$ cat src/rtl/multicycle_control.sv
// Purpose: Moore control FSM for a multicycle MIPS-style datapath (lw, sw, R-type, beq, j).
// Latency: control outputs decode combinationally from the current state; the state advances on each rising clk.
// Backpressure: FETCH, MEM_RD and MEM_WR hold their state while mem_ready is low.
module multicycle_control (
    input  logic       clk,
    input  logic       reset,
    input  logic [5:0] opcode,
    input  logic       mem_ready,
    output logic       pc_write,
    output logic       pc_write_cond,
    output logic       i_or_d,
    output logic       mem_read,
    output logic       mem_write,
    output logic       ir_write,
    output logic       mem_to_reg,
    output logic       reg_dst,
    output logic       reg_write,
    output logic       alu_src_a,
    output logic [1:0] alu_op,
    output logic [1:0] alu_src_b,
    output logic [1:0] pc_source,
    output logic [3:0] state,
    output logic       illegal_op
);

    typedef enum logic [3:0] {
        S_FETCH    = 4'd0,
        S_DECODE   = 4'd1,
        S_MEM_ADDR = 4'd2,
        S_MEM_RD   = 4'd3,
        S_LOAD_WB  = 4'd4,
        S_MEM_WR   = 4'd5,
        S_EXEC     = 4'd6,
        S_R_WB     = 4'd7,
        S_BRANCH   = 4'd8,
        S_JUMP     = 4'd9
    } state_t;

    localparam logic [5:0] OP_RTYPE = 6'b000000;
    localparam logic [5:0] OP_J     = 6'b000010;
    localparam logic [5:0] OP_BEQ   = 6'b000100;
    localparam logic [5:0] OP_LW    = 6'b100011;
    localparam logic [5:0] OP_SW    = 6'b101011;

    state_t cur_state;
    state_t nxt_state;

    assign state = cur_state;

    // Next-state selection; opcode only matters in DECODE and MEM_ADDR.
    always_comb begin
        nxt_state = S_FETCH;
        case (cur_state)
            S_FETCH:    nxt_state = mem_ready ? S_DECODE : S_FETCH;
            S_DECODE: begin
                case (opcode)
                    OP_LW, OP_SW: nxt_state = S_MEM_ADDR;
                    OP_RTYPE:     nxt_state = S_EXEC;
                    OP_BEQ:       nxt_state = S_BRANCH;
                    OP_J:         nxt_state = S_JUMP;
                    default:      nxt_state = S_FETCH;
                endcase
            end
            S_MEM_ADDR: begin
                // An opcode that stopped being a memory op abandons the instruction.
                if (opcode == OP_LW)
                    nxt_state = S_MEM_RD;
                else if (opcode == OP_SW)
                    nxt_state = S_MEM_WR;
                else
                    nxt_state = S_FETCH;
            end
            S_MEM_RD:   nxt_state = mem_ready ? S_LOAD_WB : S_MEM_RD;
            S_LOAD_WB:  nxt_state = S_FETCH;
            S_MEM_WR:   nxt_state = mem_ready ? S_FETCH : S_MEM_WR;
            S_EXEC:     nxt_state = S_R_WB;
            S_R_WB:     nxt_state = S_FETCH;
            S_BRANCH:   nxt_state = S_FETCH;
            S_JUMP:     nxt_state = S_FETCH;
            default:    nxt_state = S_FETCH;
        endcase
    end

    // State register; reset wins over every transition, including memory waits.
    always_ff @(posedge clk) begin
        if (reset)
            cur_state <= S_FETCH;
        else
            cur_state <= nxt_state;
    end

    // Moore output decode; the only mem_ready dependence is the FETCH IR/PC strobe.
    always_comb begin
        pc_write      = 1'b0;
        pc_write_cond = 1'b0;
        i_or_d        = 1'b0;
        mem_read      = 1'b0;
        mem_write     = 1'b0;
        ir_write      = 1'b0;
        mem_to_reg    = 1'b0;
        reg_dst       = 1'b0;
        reg_write     = 1'b0;
        alu_src_a     = 1'b0;
        alu_op        = 2'b00;
        alu_src_b     = 2'b00;
        pc_source     = 2'b00;
        illegal_op    = 1'b0;
        if (reset) begin
            // Held reset looks like a FETCH that never completes.
            mem_read  = 1'b1;
            alu_src_b = 2'b01;
        end else begin
            case (cur_state)
                S_FETCH: begin
                    mem_read  = 1'b1;
                    alu_src_b = 2'b01;
                    ir_write  = mem_ready;
                    pc_write  = mem_ready;
                end
                S_DECODE: begin
                    alu_src_b = 2'b11;
                    case (opcode)
                        OP_LW, OP_SW, OP_RTYPE, OP_BEQ, OP_J: illegal_op = 1'b0;
                        default:                              illegal_op = 1'b1;
                    endcase
                end
                S_MEM_ADDR: begin
                    alu_src_a = 1'b1;
                    alu_src_b = 2'b10;
                end
                S_MEM_RD: begin
                    mem_read = 1'b1;
                    i_or_d   = 1'b1;
                end
                S_LOAD_WB: begin
                    reg_write  = 1'b1;
                    mem_to_reg = 1'b1;
                end
                S_MEM_WR: begin
                    mem_write = 1'b1;
                    i_or_d    = 1'b1;
                end
                S_EXEC: begin
                    alu_src_a = 1'b1;
                    alu_op    = 2'b10;
                end
                S_R_WB: begin
                    reg_write = 1'b1;
                    reg_dst   = 1'b1;
                end
                S_BRANCH: begin
                    alu_src_a     = 1'b1;
                    alu_op        = 2'b01;
                    pc_write_cond = 1'b1;
                    pc_source     = 2'b01;
                end
                S_JUMP: begin
                    pc_write  = 1'b1;
                    pc_source = 2'b10;
                end
                default: begin
                    pc_write = 1'b0;
                end
            endcase
        end
    end

endmodule

$ cat config.mk
export PLATFORM = ihp-sg13g2
export DESIGN_NAME = multicycle_control
export DESIGN_NICKNAME = d
export VERILOG_FILES = /design/src/rtl/multicycle_control.sv
export SDC_FILE = /design/constraint.sdc
export NUM_CORES = 1
export LEC_CHECK = 0
export BUFFER_PORTS_ARGS = -buffer_cell sg13g2_buf_2
export CAP_MARGIN = 20
export CORE_AREA = 18 18 81 84
export CTS_CLUSTER_SIZE = 5
export DETAILED_ROUTE_END_ITERATION = 8
export DIE_AREA = 0 0 99 102
export PLACE_DENSITY = 0.44
export RECOVER_POWER = 25
export SETUP_SLACK_MARGIN = 0.05
export SYNTH_ARGS = -nofsm -noshare
export SYNTH_HDL_FRONTEND = slang
export SYNTH_SLANG_ARGS = --single-unit
$ cat constraint.sdc
create_clock -name clk -period 2.44 [get_ports clk]
set_input_delay 0.732 -clock clk [delete_from_list [all_inputs] [get_ports clk]]
set_output_delay 0.732 -clock clk [all_outputs]
set_load 0.1 [all_outputs]
Word-level counts from Yosys, hierarchy flattened
Cells that the tools add are included.
Widths: inputs -> output; s select.
{"block": "totals", "register_bits": 4, "latch_bits": 0, "mem_bits_rw": 0, "rom_bits": 0, "word_cells": 58, "n_memories": 0}
{"block": "op_classes", "n_addsub": 0, "n_mul": 0, "n_div": 0, "magnitude_cmp": 0, "n_eq_ne": 13, "n_shift": 0, "n_mux": 36, "n_bitwise": 0, "reduce_logical": 8}
{"cell": "$pmux 4 s6", "n": 1}
{"cell": "$mux 1", "n": 23}
{"cell": "$eq 4x3->1 const B", "n": 4}
{"cell": "$pmux 4 s4", "n": 1}
{"cell": "$eq 6x6->1 const B", "n": 2}
{"cell": "$mux 3", "n": 4}
{"cell": "$eq 4x2->1 const B", "n": 2}
{"cell": "$eq 4x4->1 const B", "n": 2}
{"cell": "$pmux 2 s2", "n": 2}
{"cell": "$reduce_or 2->1", "n": 4}
{"cell": "$eq 6x2->1 const B", "n": 1}
{"cell": "$eq 6x3->1 const B", "n": 1}
{"cell": "$logic_not 6->1", "n": 1}
{"cell": "$mux 2", "n": 3}
{"cell": "$pmux 2 s3", "n": 1}
{"cell": "$reduce_or 5->1", "n": 1}
{"cell": "$eq 4x1->1 const B", "n": 1}
{"cell": "$logic_not 4->1", "n": 1}
{"cell": "$reduce_or 3->1", "n": 1}
{"cell": "$pmux 1 s2", "n": 1}

Depth between registers and ports, before layout
Gate-level depths: netlist of the first run.
{"block": "depth", "word_depth": 5, "ltp_mapped": 5, "mapped_depth_nobuf": 4}

Least setup slack after synthesis of the first run
Ideal clock, no wire load.
{"block": "synth_path", "kind": "input to output", "start": "input port reset", "end": "output port pc_write", "t_arrival_ps": 2379, "required_time_ps": 1708, "path_slack_ps": -671, "path_stages": 3, "cell_sequence": "nand2b_2 -> nor3_1 -> or2_1"}
{"block": "synth_between", "elab_chain_cells": 1}
{"element": "start, declared", "line": "6", "rtl": "input logic reset,"}
{"element": "$mux 1", "line": "108", "rtl": "if (reset) begin"}
{"element": "end, declared", "line": "9", "rtl": "output logic pc_write,"}
Every way passes these cells.

Worst setup path in the final report of the first run
Same ends and word-level chain as after synthesis.

==> results by group, run 1 <==
Finish
  • Final nets: 122
  • Number of flip-flops under the largest register name: 4
  • Register Area: just under 200 um2
  • Multi-input logic area: a little over 700 um2
  • Share of cells above drive strength 1: slightly below 40%
  • ANT cells: 0
  • Fillers: approximately 300
  • Final Util: 31.72%
  • Layout Area Growth over Synthesis: 28.86%

Clock network
  • CTS tree: built
  • Post-CTS resize count: 0
  • Root buffer cell: buf_2
  • Sink Count: 4
  • Post-CTS Setup Bufs: 0
  • Max Root-Sink Buffers: 2
  • H-tree depth: 1
  • Clock Latency Late Sink: roughly 0.14 ns
  • Clk pin slew, worst setup/hold paths: 0.03 ns
  • Cts hold-fix bufs: 0
  • Cts bufs inserted: 3

Drt
  • Detailed-route DRC error count: 0
  • Final ANT Viol Nets: 0
  • Drt pass-1 iters: 4
  • Detailed Route WL: ~2.7 mm
  • DRT iter0 DRCs: 37
  • Routed vias/inst: 5.568
  • Vias: 618
  • Average wire per standard cell: about 24 um

Global route
  • Global-route wire length before repair: ~4.3 mm
  • Vias in the first global route: between 600 and 700
  • Total gr overflow: 0
  • Largest net degree at the start of global routing: 9
  • Initial antenna violation count: 0
  • GRT Overall Usage: ~3.8%

Setup path
  • Critical path type: input port to output port
  • Required time of the critical path: approximately 1.7 ns
  • Worst Setup End Kind: output port
  • CP Launch Type: input port
  • Critical path fanouts, max: 7
  • Worst Path Arrival: approximately 1.5 ns

Place
  • DP HPWL: ~2.2 mm
  • Port Buffers: 29
  • Gpl congestion: roughly 0.49
  • Dpl ws: around 0.26 ns

Floorplan
  • Initial core utilization: roughly 25%
  • Die area: 0.01010 mm2
  • Row count: 17
  • Core area: ~0.0040 mm2
  • Chip Height: ~100 um
  • Die Span X: between 90 and 100 um
  • N_taps: 0
  • # IOs: 30

Synth
  • Syn Inst Count: 78
  • Synth top area share: between 10% and 20%
  • Sequential share of the synthesized area: between 10% and 20%
  • Top-count cell post-synth: nor3_1
  • Synthesized area: 987.0 um2
  • Leading area contributor after synthesis: dfrbpq_1
  • Top cells by count, synth: nor3_1 (11), nor2_1 (8), o21ai_1 (6)
  • Avg Cell Area, Syn: between 10 and 15 um2
  • #FFs+latches synth: 4
  • Syn. warnings: 1
  • Synth unique cells: 28
  • Dominant cells by area after synthesis: dfrbpq_1 (20%), nor3_1 (10%), buf_8 (7.2%)
  • Prevailing post-synth register cell: dfrbpq_1

STA
  • Tcrit/Tclk final: 93.28%
  • Setup violators final: 0
  • Slew @ Worst Pin: approximately 0.42 ns
  • RSZ-0062 raised after global routing: false
  • TNS Setup: 0 ns
  • Post-layout min period: 2.276 ns
  • Pins over their slew limit: 0
  • Setup ws final: around 0.16 ns
  • Max transition margin: 83.16%
  • Clk_skew: 0.002103 ns
  • Hold Vio Cnt, Final: 0
  • Max-fanout violation count: 0
  • Max frequency: between 0.4 and 0.5 GHz
  • Worst hold slack: around 0.41 ns

Power and ir drop
  • Power per cell area: around 140 mW/mm2
  • Maximum VDD drop: approximately 1.7 mV
  • Leakage: ~0.17 uW

Run
  • Max cap viols: 0

Min path
  • Worst min path class: flop to flop

Run status
  • Status: completed
-- cells by family (layout without fill, tap and decap cells) --
family / count (synthesis) / count (layout) / synth area share, %
flip-flops: 4 / 4 / 19.85
buffers and inverters: 11 / 41 / 12.32
AO/OA/AOI/OAI: 14 / 14 / 14.15
other: 1 / 4 / 0.7354
AND/OR/NAND/NOR: 45 / 45 / 48.53
XOR/XNOR: 3 / 3 / 4.412
-- critical path, cell delays in order --
cell and delay [ns]:
buf_1 0.12, nand2b_1 0.23, nor3_2 0.14, or2_2 0.11, buf_2 0.21
-- layout make-up --
class / count / area share, %
tie cells: 4 / 2.282
multi-input cells: 62 / 55.63
inverters: 5 / 2.140
clock buffers: 3 / 2.140
repair buffers: 33 / 22.40
flip-flops and latches: 4 / 15.41
-- through the flow --
| stage | instance area [um2] | total power [uW] | cells |
|---|---|---|---|
| after floorplan | 1074 | 124.8 | 81 |
| after global placement | 1268 | 137.2 | 108 |
| after detailed placement | 1268 | 137.8 | 108 |
| after CTS | 1295 | 179.3 | 111 |
| after global routing | 1272 | 184.6 | 111 |
| final | 1272 | 176.9 | 111 |
-- routing by layer --
layer   vias to the layer above  track usage (%)  routed length (um)
Metal1                      338                -                   -
Metal5                        -                0                   0
Metal4                        0                0                   6
Metal3                        2            5.648                1116
Metal2                      278            9.826                1531
-- cell usage in the layout, fill, tap and decap left out, types with 2 or more instances in the layout --
master,instances
nor2_2,3
a22oi_1,2
nor3_1,4
buf_2,28
dfrbpq_1,4
or4_1,2
buf_1,8
xnor2_1,3
tiehi,4
nand2b_1,5
nor2_1,6
o21ai_1,6
nor4_2,2
a21oi_1,4
inv_1,5
nor2b_1,3
or2_2,2
nand3b_1,2
nor3_2,8
-- final timing paths --
check | from | cells past startpoint | endpoint | slack [ns]
min reg2reg | state[0]$_SDFF_PP0_ | 2 | state[3]$_SDFF_PP0_ | 0.41
max | reset | 5 | pc_write | 0.16
min | state[0]$_SDFF_PP0_ | 2 | state[3]$_SDFF_PP0_ | 0.41
max reg2reg | state[0]$_SDFF_PP0_ | 5 | state[1]$_SDFF_PP0_ | 1.36
-- power by group --
group / switching, uW / internal (uW) / total, uW
logic: 31.4 / 13.5 / 44.9
clock network: 17.1 / 24.0 / 41.2
registers: 0.992 / 89.8 / 90.8
total: 49.5 / 127 / 177
No activity file was read; power rests on OpenSTA's default activity.
==> run 2, diff against run 1 <==
ABC_AREA = 1   (was not set)
PLACE_DENSITY = 0.43   (was 0.44)
==> run 2 against run 1 <==
Against the previous run:
- core utilization fell by 0.27 points
- final area fell by 0.86%
- synthesized area fell by 4.8%
- power rose by 0.62%
- flip-flop and latch count did not move
- critical path type unchanged
- highest routed layer is now Metal3
==> results by group, run 2 <==
Finish
  • Number of flip-flops under the largest register name: 4
  • ANT cells: 0
  • Design area: 0.001261 mm2
  • Leading cell type in the layout, fill and taps excluded: buf_2
  • Layout Area Growth over Synthesis: 34.17%
  • Fillers: about 310
  • Final nets: around 140
  • Most frequent cells in the layout: buf_2 (27), nand2_1 (14), nor2_1 (13), inv_1 (12), nand3_1 (10)
  • Share of cells above drive strength 1: a little over two fifths

Place
  • Port Buffers: 29
  • Gpl congestion: ~0.53
  • Placed inst area: around 0.0012 mm2
  • DP HPWL: around 2.2 mm
  • Dpl ws: a little over 0.2 ns

Synth
  • Dominant cells by area after synthesis: dfrbpq_1 (21%), nand2_1 (11%), nor2_1 (10%)
  • Sequential share of the synthesized area: a little over a fifth
  • Leading area contributor after synthesis: dfrbpq_1
  • Top cells by count, synth: nand2_1 (14), nor2_1 (13), inv_1 (12)
  • Synth top area share: 20.85%
  • Syn. warnings: 1
  • Synth unique cells: 19
  • Prevailing post-synth register cell: dfrbpq_1
  • Top-count cell post-synth: nand2_1
  • Synthesized area: about 940 um2
  • #FFs+latches synth: 4
  • Avg Cell Area, Syn: just over 10 um2
  • Syn Inst Count: 91

Drt
  • Average wire per standard cell: 20.23 um
  • Final ANT Viol Nets: 0
  • Drt pass-1 iters: 4
  • Vias: ~590
  • Detailed-route DRC error count: 0
  • DRT iter0 DRCs: 8
  • Routed vias/inst: ~4.8
  • Detailed Route WL: between 2 and 3 mm

STA
  • TNS Setup: 0 ns
  • Setup violators final: 0
  • Tcrit/Tclk final: 91.85%
  • Max frequency: approximately 0.45 GHz
  • Slew @ Worst Pin: approximately 0.42 ns
  • Max-fanout violation count: 0
  • Post-layout min period: around 2.2 ns
  • RSZ-0062 raised after global routing: false
  • Hold Vio Cnt, Final: 0
  • Clk_skew: 0.0005923 ns
  • Worst hold slack: 0.5176 ns
  • Setup ws final: 0.1988 ns
  • Pins over their slew limit: 0
  • Max transition margin: a little over four fifths

Setup path
  • CP Launch Type: input port
  • Slowest CP cell: buf_2
  • Buffers plus inverters on the worst setup path: 2
  • Worst path cell trace: buf_1 -> nor2_1 -> nand3_1 -> o21ai_1 -> nor3_2 -> buf_2
  • Worst Path Arrival: 1.51 ns
  • Critical path fanouts, max: 3
  • Max incr delay on CP: roughly 0.2 ns
  • Top Family by Delay on Critical Path: simple AND/OR/NAND/NOR gates
  • Worst Setup End Kind: output port
  • Required time of the critical path: 1.71 ns
  • Critical path type: input port to output port

Power and ir drop
  • Leakage: roughly 0.17 uW
  • Power per cell area: 141.2 mW/mm2
  • Maximum VDD drop: 1.368 mV
  • Power, Total: approximately 180 uW

Clock network
  • Post-CTS Setup Bufs: 0
  • Cts bufs inserted: 3
  • Cts hold-fix bufs: 0
  • Clk pin slew, worst setup/hold paths: roughly 0.03 ns
  • Max Root-Sink Buffers: 2
  • H-tree depth: 1
  • Root buffer cell: buf_2
  • Sink Count: 4
  • CTS tree: built
  • Clock Latency Late Sink: 0.13 ns
  • Post-CTS resize count: 0

Run
  • Max cap viols: 0

Floorplan
  • Row count: 17
  • Chip Height: ~100 um
  • Die area: 0.01010 mm2
  • Initial core utilization: between 20% and 30%
  • Die Span X: roughly 99 um
  • Core area: 0.004010 mm2
  • N_taps: 0
  • # IOs: 30

Run status
  • Status: completed

Global route
  • Vias in the first global route: ~640
  • Global-route wire length before repair: ~3.9 mm
  • Largest net degree at the start of global routing: 9
  • Total gr overflow: 0
  • Initial antenna violation count: 0
  • GRT Overall Usage: 3.536%

Min path
  • Worst min path class: flop to flop
[run 2: changes by cell type after synthesis, sizes merged, moves of 3 or more]
| cell | delta |
|---|---|
| buf | -4 |
| inv | +10 |
| nand2 | +21 |
| nand2b | -4 |
| nand3 | +10 |
| nor2 | +12 |
| nor3 | -10 |
| nor4 | -3 |
| o21ai | -3 |
| xnor2 | -3 |
[run 2: metrics by stage]
step	std cells	utilization, %
final	124	31.45
after detailed placement	121	31.09
after floorplan	94	-
after global placement	121	31.09
after global routing	124	31.45
after CTS	124	31.76
[run 2: tightest hold or removal path, stage by stage, from the launching register on]
cell and delay (ns):
dfrbpq_1 0.22, nor2_2 0.08, nand2_2 0.05, nor2_1 0.05, nand2_1 0.05, a21oi_2 0.05
[run 2: final timing paths]
path / startpoint / endpoint / slack, ns / depth (start not counted)
hold reg to reg: state[0]$_SDFF_PP0_ / state[2]$_SDFF_PP0_ / 0.52 / 5
setup / recovery: opcode[3] / illegal_op / 0.20 / 6
setup reg to reg: state[3]$_SDFF_PP0_ / state[0]$_SDFF_PP0_ / 1.54 / 5
hold / removal: state[0]$_SDFF_PP0_ / state[2]$_SDFF_PP0_ / 0.52 / 5
[run 2: cell type report]
class / instances / area (um2) / area share [%]
tie cells: 4 / 29.03 / 2.302
repair buffers: 29 / 254.0 / 20.14
multi-input cells: 69 / 640.5 / 50.79
inverters: 15 / 114.3 / 9.065
clock buffers: 3 / 27.22 / 2.158
flip-flops and latches: 4 / 196.0 / 15.54
[run 2: where the power goes]
part | switching, uW | total [uW] | internal [uW]
Combinational | 35.2 | 47.6 | 12.3
Sequential | 0.817 | 90.9 | 90.1
Clock | 15.5 | 39.6 | 23.9
Total | 51.5 | 178 | 126
[run 2: kinds of logic (layout without fill, tap and decap cells)]
group | Yosys count | after routing | synth area share [%]
DFF | 4 | 4 | 20.85
buffers and inverters | 17 | 47 | 10.81
other | 1 | 4 | 0.7722
and+or+nand+nor | 62 | 62 | 59.65
AOI/OAI and AO/OA | 7 | 7 | 7.915
[run 2: per-layer routing]
| metal | share of wire, % | up-vias | GRT usage, % | routed length, um |
|---|---|---|---|---|
| Metal1 | - | 342 | - | - |
| Metal2 | 53 | 249 | 9.027 | 1325 |
| Metal3 | 47 | 0 | 5.463 | 1183 |
| Metal4 | 0 | 0 | 0 | 0 |
| Metal5 | 0 | - | 0 | 0 |
